==> src/rtl/imem_load_sequencer.sv <==
// Boot-time loader: pulls a program image word-by-word from an instruction source
// over a req/valid handshake and writes it into the instruction store from base_addr.
module imem_load_sequencer #(
  parameter int ADDR_W = 10,
  parameter int DATA_W = 32
) (
  input  logic              clk,
  input  logic              reset,
  input  logic              start,
  input  logic [ADDR_W-1:0] base_addr,
  input  logic [ADDR_W:0]   length,
  output logic              src_req,
  output logic [ADDR_W:0]   src_idx,
  input  logic              src_valid,
  input  logic [DATA_W-1:0] src_data,
  output logic              mem_we,
  output logic [ADDR_W-1:0] mem_addr,
  output logic [DATA_W-1:0] mem_wdata,
  output logic [ADDR_W-1:0] load_pc,
  output logic [ADDR_W:0]   words_loaded,
  output logic              busy,
  output logic              done,
  output logic              overflow
);

  typedef enum logic [1:0] {IDLE, REQ, WRITE, DONE} state_t;

  localparam logic [ADDR_W-1:0] PC_ONE  = ADDR_W'(1);
  localparam logic [ADDR_W-1:0] PC_TOP  = '1;
  localparam logic [ADDR_W:0]   CNT_ONE = (ADDR_W + 1)'(1);

  state_t              state, state_next;
  logic [ADDR_W-1:0]   pc_q;
  logic [ADDR_W:0]     len_q;
  logic [ADDR_W:0]     count_q;
  logic [DATA_W-1:0]   data_q;
  logic                ovf_q;
  logic                last_word;
  logic                at_top;

  assign last_word = ((count_q + CNT_ONE) == len_q);
  assign at_top    = (pc_q == PC_TOP);

  always_ff @(posedge clk) begin
    if (reset) state <= IDLE;
    else       state <= state_next;
  end

  // A completed image takes priority over hitting the top of the store,
  // so an image that exactly fills the store is not flagged as overflow.
  always_comb begin
    state_next = state;
    unique case (state)
      IDLE:  if (start) state_next = (length == '0) ? DONE : REQ;
      REQ:   if (src_valid) state_next = WRITE;
      WRITE: state_next = (last_word || at_top) ? DONE : REQ;
      DONE:  state_next = IDLE;
      default: state_next = IDLE;
    endcase
  end

  always_ff @(posedge clk) begin
    if (reset) begin
      pc_q    <= '0;
      len_q   <= '0;
      count_q <= '0;
      data_q  <= '0;
      ovf_q   <= 1'b0;
    end else begin
      unique case (state)
        IDLE: begin
          if (start) begin
            pc_q    <= base_addr;
            len_q   <= length;
            count_q <= '0;
            ovf_q   <= 1'b0;
          end
        end
        REQ: begin
          if (src_valid) data_q <= src_data;
        end
        WRITE: begin
          pc_q    <= pc_q + PC_ONE;
          count_q <= count_q + CNT_ONE;
          if (!last_word && at_top) ovf_q <= 1'b1;
        end
        default: ;
      endcase
    end
  end

  // src_idx is forced to zero outside REQ so every output reads 0 after reset.
  assign src_req      = (state == REQ);
  assign src_idx      = (state == REQ) ? count_q : '0;
  assign mem_we       = (state == WRITE);
  assign mem_addr     = pc_q;
  assign mem_wdata    = data_q;
  assign load_pc      = pc_q;
  assign words_loaded = count_q;
  assign busy         = (state != IDLE);
  assign done         = (state == DONE);
  assign overflow     = ovf_q;

endmodule

==> config.mk <==
export PLATFORM = asap7
export DESIGN_NAME = imem_load_sequencer
export DESIGN_NICKNAME = d
export VERILOG_FILES = /design/src/rtl/imem_load_sequencer.sv
export SDC_FILE = /design/constraint.sdc
export NUM_CORES = 1
export LEC_CHECK = 0
export BUFFER_PORTS_ARGS = -buffer_cell BUFx2_ASAP7_75t_R
export CORE_MARGIN = 1.2
export CORE_UTILIZATION = 51
export CORNER = BC
export DETAILED_ROUTE_END_ITERATION = 10
export PLACE_DENSITY_LB_ADDON = 0.1
export SLEW_MARGIN = 25
export SYNTH_ARGS = -nofsm -noshare
export SYNTH_HDL_FRONTEND = slang
export SYNTH_SLANG_ARGS = --single-unit
==> constraint.sdc <==
# times in ps, capacitances in fF
create_clock -name clk -period 440 [get_ports clk]
set_input_delay 88 -clock clk [delete_from_list [all_inputs] [get_ports clk]]
set_output_delay 88 -clock clk [all_outputs]
set_load 5 [all_outputs]
==> results of run 1 <==
==> area by class of cell <==
type	instances	area share (%)
well taps	72	3.39
inverters	65	4.61
multi-input cells	240	41.6
flip-flops and latches	67	31.5
repair buffers	138	16.3
clock buffers	16	2.54
==> Yosys cell counts (2+ instances only) <==
cell / instances / area, um2
AND2x2: 7 / 0.612
AND3x1: 20 / 1.75
AND5x1: 2 / 0.233
AO21x1: 48 / 4.20
AO221x1: 2 / 0.292
AO32x1: 5 / 0.583
AOI211x1: 5 / 0.875
AOI21x1: 5 / 0.583
BUFx2: 39 / 2.84
DFFHQNx1: 67 / 19.5
INVx1: 64 / 2.80
NAND2x1: 21 / 1.84
NAND3x1: 3 / 0.481
NOR2x1: 6 / 0.525
OA211x2: 48 / 5.60
OA21x2: 7 / 0.714
OAI21x1: 7 / 0.816
OAI22x1: 2 / 0.292
OR2x2: 5 / 0.437
OR3x1: 11 / 0.962
OR3x4: 3 / 0.394
OR4x1: 4 / 0.408
OR4x2: 2 / 0.233
OR5x1: 6 / 0.700
XNOR2x1: 3 / 0.525
XNOR2x2: 12 / 1.92
==> worst max-delay path by stage <==
stage | start | end | slack, ps | cells after the start
after global placement | state[1] | mem_we | 108 | 5
after floorplan | words_loaded[3] | state[1] | 193 | 7
final | state[1] | mem_we | 49 | 5
after global routing | state[1] | mem_we | 36 | 5
after detailed placement | state[1] | mem_we | 104 | 5
after CTS | state[1] | mem_we | 52 | 5
==> critical path, delay by kind of cell, from the launching register on <==
kind / cells / cell delay, ps
buffers and inverters: 4 / 160
and+or+nand+nor: 1 / 54
DFF: 1 / 38
==> state kept, by name (all words and copies together), names as in the netlist <==
signal	count
len_q	11
state	2
words_loaded	11
overflow	1
load_pc	10
mem_wdata	32
==> metal layers <==
layer / vias to the layer above / part of all wire, %
M7: - / 0
M6: 0 / 0
M5: 0 / 6.1
M2: 2148 / 35
M1: 1627 / -
M4: 87 / 13
M3: 299 / 46
==> cells by family after synthesis <==
logic type	Yosys count	share of synthesized area [%]
xor gates and xnor gates	16	5.10
DFF	67	38.2
and+or+nand+nor	93	17.4
AOI/OAI and AO/OA	131	27.9
buffers and inverters	105	11.4
==> power breakdown <==
group          total, mW  internal, mW  switching (mW)
Combinational      0.126        0.0590          0.0674
Clock              0.156        0.0770          0.0789
Sequential         0.256         0.246         0.00958
Total              0.538         0.382           0.156
==> results.json, run 1 <==
{
  "die_area_um2": 154,
  "overflow": 0,
  "clock_sinks": 67,
  "whs_path_depth": 3,
  "syn_nets": 469,
  "powerDensity_nw_per_um2": 8680,
  "critical_path_class": "reg -> out",
  "mappedNetlistArea_um2": 51.2,
  "required_ps": 352,
  "htree_levels": 3,
  "wl_m3_um": 547,
  "layout-drive-gt1-share_pct": 46.2,
  "max_stage_delay_ps": 54,
  "m3_usage_pct": 17.7,
  "grt-busiest-layer": "M2",
  "tightestPinTransition_ps": 164,
  "start_kind": "flip-flop",
  "setup-violations-final": 0,
  "gp_congestion": 0.552,
  "slew-limit-headroom_pct": 48.6,
  "wl_m4_um": 158,
  "antenna_left": 0,
  "timing.critical_path.fanout_max": 25,
  "clock_path_buffers": 2,
  "antennaDiodeCount": 0,
  "crit_path_cell_trace": "BUFx3 -> INVx1 -> NAND2x1 -> INVx1 -> BUFx2",
  "route.layer.m2.wl_um": 419,
  "grt_pass1_wl_um": 1850,
  "setup_ws_ps": 49.3,
  "grtUsagem4_pct": 4.95,
  "pin_count": 136,
  "grt_util_m2_pct": 19.8,
  "max_cap_violations": 0,
  "setup_tns_ps": 0,
  "finish.instance_area_um2": 62.0,
  "die_w_um": 12.4,
  "io_buffers": 135,
  "route.detailed.drc": 0,
  "ys_async_sr_fraction_pct": 0,
  "cts_setup_buffers": 0,
  "hold_viol_final": 0,
  "path_common_cell": "INVx1",
  "hold_start": "overflow",
  "drtIter0Drc": 80,
  "syn_to_final_growth_pct": 21.1,
  "final_cell_mix": "147 x BUFx2, 67 x DFFHQNx1, 64 x INVx1, 48 x AO21x1, 48 x OA211x2",
  "ys.flop_type": "DFFHQNx1",
  "utilization_pct": 64.2,
  "multi_input_area_um2": 25.8,
  "r2r_start": "state[0]",
  "cp.arrival_ps": 303,
  "vias": 4161,
  "regArea_um2": 19.5,
  "track_usage_pct": 9.34,
  "whs_endpoint": "overflow",
  "fin_crit_ps": 391,
  "via_per_inst": 6.96,
  "dpl_cell_area_um2": 60.4,
  "row_count": 36,
  "power_mw": 0.538,
  "skew_ps": 4.48,
  "fp.coreArea_um2": 96.6,
  "cts_root_buffer": "BUFx2",
  "hold_ws_ps": 46.1,
  "initial_core_util_pct": 53.0,
  "yosysWarnings": 1,
  "fillers": 599,
  "holdCritPathClass": "reg -> reg",
  "hold_buffers": 0,
  "cts_buffers": 9,
  "fin_cells": 598,
  "slew_violations": 0,
  "routed_wire_length_per_instance_um": 2.00,
  "layout_commonest_cell": "BUFx2",
  "synth-seq-cells": 67,
  "fin_nets": 578,
  "worstRegToRegCells": 6,
  "seq_area_frac_synth_pct": 38.2,
  "grt_pass1_vias": 3987,
  "period_share_pct": 88.8,
  "synthCells": 412,
  "dp_slack_ps": 104,
  "cts_tree": "done",
  "outcome": "finished, final reports clean",
  "vdd_drop_max_v": 0.00228,
  "ctsResizeCount": 0,
  "synth_cell_types": 34,
  "grt_setup_unrepaired": "no",
  "clock.fmax_mhz": 2560,
  "slowest_stage": "NAND2x1",
  "avgSynthCellArea_um2": 0.124,
  "wirelength_um": 1200,
  "power_leakage_nw": 38.8,
  "first_pass_iters": 4,
  "cp-end-kind": "output port",
  "die_height_um": 12.4,
  "grt_max_degree": 36,
  "dp_cells": 582,
  "r2r_slack_ps": 114,
  "dp_hpwl_um": 911,
  "clkSlewWorstSetupHoldPaths_ps": 23,
  "clock_latency_ps": 46,
  "reg2reg_to": "mem_wdata[12]"
}
Power figures use the tool's default switching activity.
==> run 2: changes to the inputs <==
Settings changed: ABC_AREA set to 1.
==> run 2 against run 1 <==
Global-route usage shrank 0.53 points; critical path type unchanged; die area increased by 4.1%; maximum frequency is 24% higher; sequential share of layout area decreased by 1.6 points; highest routed layer unchanged; first-iteration DRC count grew 96%; total power increased by 19%; core utilization shrank 0.069 points; via count down 2.9%; flip-flop and latch count unchanged; critical endpoint unchanged; synthesized cell count up 5.1%; setup slack improved by 76 ps; combinational power rose by 48%.
==> results.json, run 2 <==
{
  "vdd_drop_max_v": 0.00474,
  "dp_slack_ps": 157,
  "max_cap_violations": 0,
  "yosysTopAreaCell": "DFFHQNx1",
  "largest_register_ffs": 32,
  "grt_pass1_vias": 3901,
  "utilization_pct": 64.1,
  "timing.critical_path.fanout_max": 19,
  "yosysWarnings": 1,
  "routed_wire_length_per_instance_um": 1.86,
  "grt_pass1_wl_um": 1850,
  "hold_viol_final": 0,
  "p_seq_share_pct": 43.7,
  "layout-drive-gt1-share_pct": 47.3,
  "slowest_stage": "DFFHQNx1",
  "die_area_um2": 161,
  "grt_max_degree": 38,
  "slew-limit-headroom_pct": 58.1,
  "ctsResizeCount": 0,
  "overflow": 0,
  "cp-end-kind": "output port",
  "r2r_start": "state[1]",
  "start_kind": "flip-flop",
  "clkSlewWorstSetupHoldPaths_ps": 26,
  "track_usage_pct": 8.81,
  "period_share_pct": 71.6,
  "seq_area_frac_synth_pct": 36.3,
  "synth_cell_types": 36,
  "pwr-share-clk_pct": 27.1,
  "dp_cells": 612,
  "clock_sinks": 67,
  "cts_tree": "done",
  "skew_ps": 3.80,
  "required_ps": 352,
  "fin_crit_ps": 315,
  "critical_path_class": "reg -> out",
  "syn_nets": 490,
  "ys.flop_type": "DFFHQNx1",
  "clock_latency_ps": 47,
  "grt_setup_unrepaired": "no",
  "synthTopCellsByCount": "70 x INVx1, 67 x DFFHQNx1, 50 x NAND2x1",
  "synthCells": 433,
  "combPwrFrac_pct": 29.2,
  "row_count": 37,
  "layout_commonest_cell": "BUFx2",
  "pin_count": 136,
  "dpl_cell_area_um2": 63.6,
  "fin_nets": 606,
  "clock.fmax_mhz": 3170,
  "antennaDiodeCount": 0,
  "cp_top_family": "flip-flops",
  "setup_tns_ps": 0,
  "synth-seq-cells": 67,
  "power_leakage_nw": 39.4,
  "slew_violations": 0,
  "mappedNetlistArea_um2": 53.8,
  "fin_cells": 628,
  "io_buffers": 135,
  "fp.coreArea_um2": 102,
  "hold_buffers": 0,
  "vias": 4042,
  "first_pass_iters": 4,
  "cts_setup_buffers": 0,
  "hold_ws_ps": 44.3,
  "dp_hpwl_um": 921,
  "setup_ws_ps": 125,
  "drtIter0Drc": 157,
  "swShare_pct": 34.2,
  "antenna_left": 0,
  "synth.area.top_cells": "DFFHQNx1 36%, NAND2x1 8.1%, OA211x2 7.6%",
  "setup-violations-final": 0,
  "hold_start": "load_pc[9]",
  "wirelength_um": 1170,
  "outcome": "finished, final reports clean",
  "die_height_um": 12.7,
  "yosysMostFrequentCell": "INVx1",
  "die_w_um": 12.7,
  "crit_path_cell_trace": "NOR2x2 -> BUFx2",
  "htree_levels": 3,
  "syn_to_final_growth_pct": 21.5,
  "p_sw_mw": 0.219,
  "finish.instance_area_um2": 65.4,
  "route.detailed.drc": 0,
  "cts_buffers": 9,
  "netlist.area_leader.share_pct": 36.3,
  "p_int_mw": 0.421,
  "powerDensity_nw_per_um2": 9780,
  "clock_path_buffers": 2,
  "cp.arrival_ps": 227,
  "cts_root_buffer": "BUFx2",
  "ys_async_sr_fraction_pct": 0,
  "crit_buf_inv": 1,
  "via_per_inst": 6.44,
  "gp_congestion": 0.569,
  "max_stage_delay_ps": 89,
  "initial_core_util_pct": 52.8,
  "power_mw": 0.640,
  "avgSynthCellArea_um2": 0.124,
  "tightestPinTransition_ps": 134,
  "final_cell_mix": "145 x BUFx2, 70 x INVx1, 67 x DFFHQNx1, 49 x NAND2x1, 35 x OA211x2",
  "holdCritPathClass": "reg -> reg",
  "startpoint": "state[1]"
}
run 2: cell type report:
class | count | area, um2
clock inverters | 4 | 0.350
flip-flops and latches | 67 | 19.5
well taps | 74 | 2.16
multi-input cells | 252 | 28.1
clock buffers | 12 | 1.40
inverters | 82 | 3.79
repair buffers | 137 | 10.1
fillers | 574 | 36.6
run 2: power groups by stage:
stage	Combinational [mW]	Sequential [mW]	Clock (mW)
final	0.187	0.279	0.173
after global routing	0.195	0.281	0.182
after CTS	0.188	0.279	0.175
after detailed placement	0.187	0.288	0
after global placement	0.186	0.288	0
after floorplan	0.153	0.284	0
run 2: worst paths after layout:
check / endpoint / slack, ps / cells after the start
setup / recovery: mem_we / 125 / 2
hold / removal: load_pc[9] / 44 / 2
setup reg to reg: mem_wdata[13] / 155 / 6
hold reg to reg: load_pc[9] / 44 / 2
run 2: cell families after synthesis:
group,share of synthesized area [%]
flops,36.3
buf+inv,11.6
compound gates,24.4
simple gates,25.2
xor+xnor,2.47
run 2: per-layer routing:
layer | wire [um] | vias up | share of wire (%) | global-route usage (%)
M3 | 507 | 264 | 43 | 15.5
M6 | 0 | 0 | 0 | 0
M5 | 71 | 0 | 6.1 | 3.87
M1 | - | 1639 | - | -
M4 | 126 | 83 | 11 | 3.91
M2 | 463 | 2056 | 40 | 20.3
M7 | 0 | - | 0 | 0
run 2: worst reg2reg max path: cells and delay by family (launching register included):
| kind | cells | stage delay, ps |
|---|---|---|
| AND/OR/NAND/NOR | 3 | 92 |
| AO/OA/AOI/OAI | 1 | 26 |
| buffers and inverters | 2 | 83 |
| flip-flops | 1 | 84 |
==> run 3: changes to the inputs <==
Settings changed: CORE_UTILIZATION 51 to 47.
Clock period 440 ps to 260 ps, I/O delays scaled along.
==> run 3 against run 2 <==
Combinational power grew 73%; clock skew shrank 1.2 ps; via count grew 1.6%; sequential share of layout area shrank 0.21 points; clock power grew 54%; cell area grew 0.69%; setup slack lost 110 ps; cell count grew 1.6%; count of clock-buffer cells in the layout shrank 1; routed wire length grew 2.7%; largest power group unchanged; highest routed layer unchanged.
==> results.json, run 3 (synthesized netlist as in run 2, its figures left out) <==
{
  "clock.fmax_mhz": 4010,
  "wirelength_um": 1200,
  "cts_setup_buffers": 0,
  "power_leakage_nw": 39.7,
  "endpoint": "mem_we",
  "clock_sinks": 67,
  "cp.arrival_ps": 197,
  "hold_viol_final": 0,
  "timing.critical_path.fanout_max": 15,
  "vdd_drop_max_v": 0.00728,
  "antenna_left": 0,
  "htree_levels": 3,
  "die_height_um": 13.1,
  "critical_path_class": "reg -> out",
  "dp_cells": 622,
  "power_mw": 1.06,
  "max_cap_violations": 0,
  "vias": 4107,
  "fin_nets": 612,
  "drtIter0Drc": 87,
  "cts_tree": "done",
  "initial_core_util_pct": 48.0,
  "overflow": 0,
  "clock_latency_ps": 46,
  "tightestPinTransition_ps": 106,
  "clock_path_buffers": 2,
  "holdCritPathClass": "in -> reg",
  "io_buffers": 135,
  "largest_register_ffs": 32,
  "clkSlewWorstSetupHoldPaths_ps": 18,
  "track_usage_pct": 8.64,
  "grt_setup_unrepaired": "no",
  "cts_root_buffer": "BUFx4",
  "layout-drive-gt1-share_pct": 47.9,
  "grt_max_degree": 65,
  "fin_crit_ps": 249,
  "layout_commonest_cell": "BUFx2",
  "first_pass_iters": 4,
  "slew_violations": 0,
  "die_w_um": 13.1,
  "ctsResizeCount": 0,
  "fp.coreArea_um2": 112,
  "dpl_cell_area_um2": 64.3,
  "slew-limit-headroom_pct": 67.0,
  "required_ps": 208,
  "final_cell_mix": "136 x BUFx2, 70 x INVx1, 67 x DFFHQNx1, 49 x NAND2x1, 35 x OA211x2",
  "startpoint": "state[1]",
  "worstRegToRegCells": 10,
  "grt_pass1_vias": 3913,
  "via_per_inst": 6.44,
  "syn_to_final_growth_pct": 22.4,
  "pin_count": 136,
  "r2r_slack_ps": 35,
  "routed_wire_length_per_instance_um": 1.88,
  "gp_congestion": 0.546,
  "hold_buffers": 0,
  "row_count": 39,
  "fin_cells": 638,
  "dp_hpwl_um": 943,
  "route.detailed.drc": 0,
  "reg2reg_to": "overflow",
  "outcome": "finished, final reports clean",
  "die_area_um2": 172,
  "cp-end-kind": "output port",
  "antennaDiodeCount": 0,
  "r2r_start": "words_loaded[0]",
  "setup_tns_ps": 0,
  "powerDensity_nw_per_um2": 16100,
  "grt_pass1_wl_um": 1890,
  "period_share_pct": 95.9,
  "cts_buffers": 9,
  "setup-violations-final": 0,
  "start_kind": "flip-flop",
  "skew_ps": 2.62,
  "finish.instance_area_um2": 65.8
}
run 3: power by group:
group | internal (mW) | leakage [nW] | total, mW | switching, mW
combinational | 0.136 | 27.7 | 0.324 | 0.188
sequential | 0.441 | 10.9 | 0.470 | 0.0288
clock | 0.110 | 1.16 | 0.267 | 0.157
total | 0.687 | 39.7 | 1.06 | 0.373
run 3: per-stage QoR:
step                worst slack (ps)  hold WS, ps  util [%]
floorplan                       46.6         42.5         -
global placement                38.9         43.8      57.4
detailed placement              35.9         44.6      57.4
CTS                             9.09         18.7      58.8
global route                    3.64         16.9      58.8
finish                          10.6         19.6      58.8
run 3: worst min path at each step:
stage                    start          to  slack (ps)  depth (start not counted)
global route         length[2]    len_q[2]          17                          2
CTS                  length[7]    len_q[7]          19                          2
finish               length[7]    len_q[7]          20                          2
detailed placement  load_pc[9]  load_pc[9]          45                          2
floorplan           load_pc[9]  load_pc[9]          42                          2
global placement    load_pc[9]  load_pc[9]          44                          2
run 3: worst max-delay path, cell delays in order, from the launching register on:
cell and delay (ps):
DFFHQNx1 56, BUFx3 30, NOR2x2 12, BUFx3 25, BUFx2 25
run 3: per-layer routing:
metal / routed length (um) / up-vias / GRT usage [%]
M1: - / 1651 / -
M2: 464 / 2103 / 20.3
M3: 519 / 272 / 15.3
M4: 133 / 81 / 2.64
M5: 82 / 0 / 4.50
M6: 0 / 0 / 0
M7: 0 / - / 0
run 3: cell type report:
cell class                 count  area [um2]
fill                         647        46.2
multi-input combinational    252        28.1
sequential                    67        19.5
timing repair buffer         143        10.6
inverter                      82        3.79
tap                           78        2.27
clock buffer                  11        1.11
clock inverter                 5       0.452
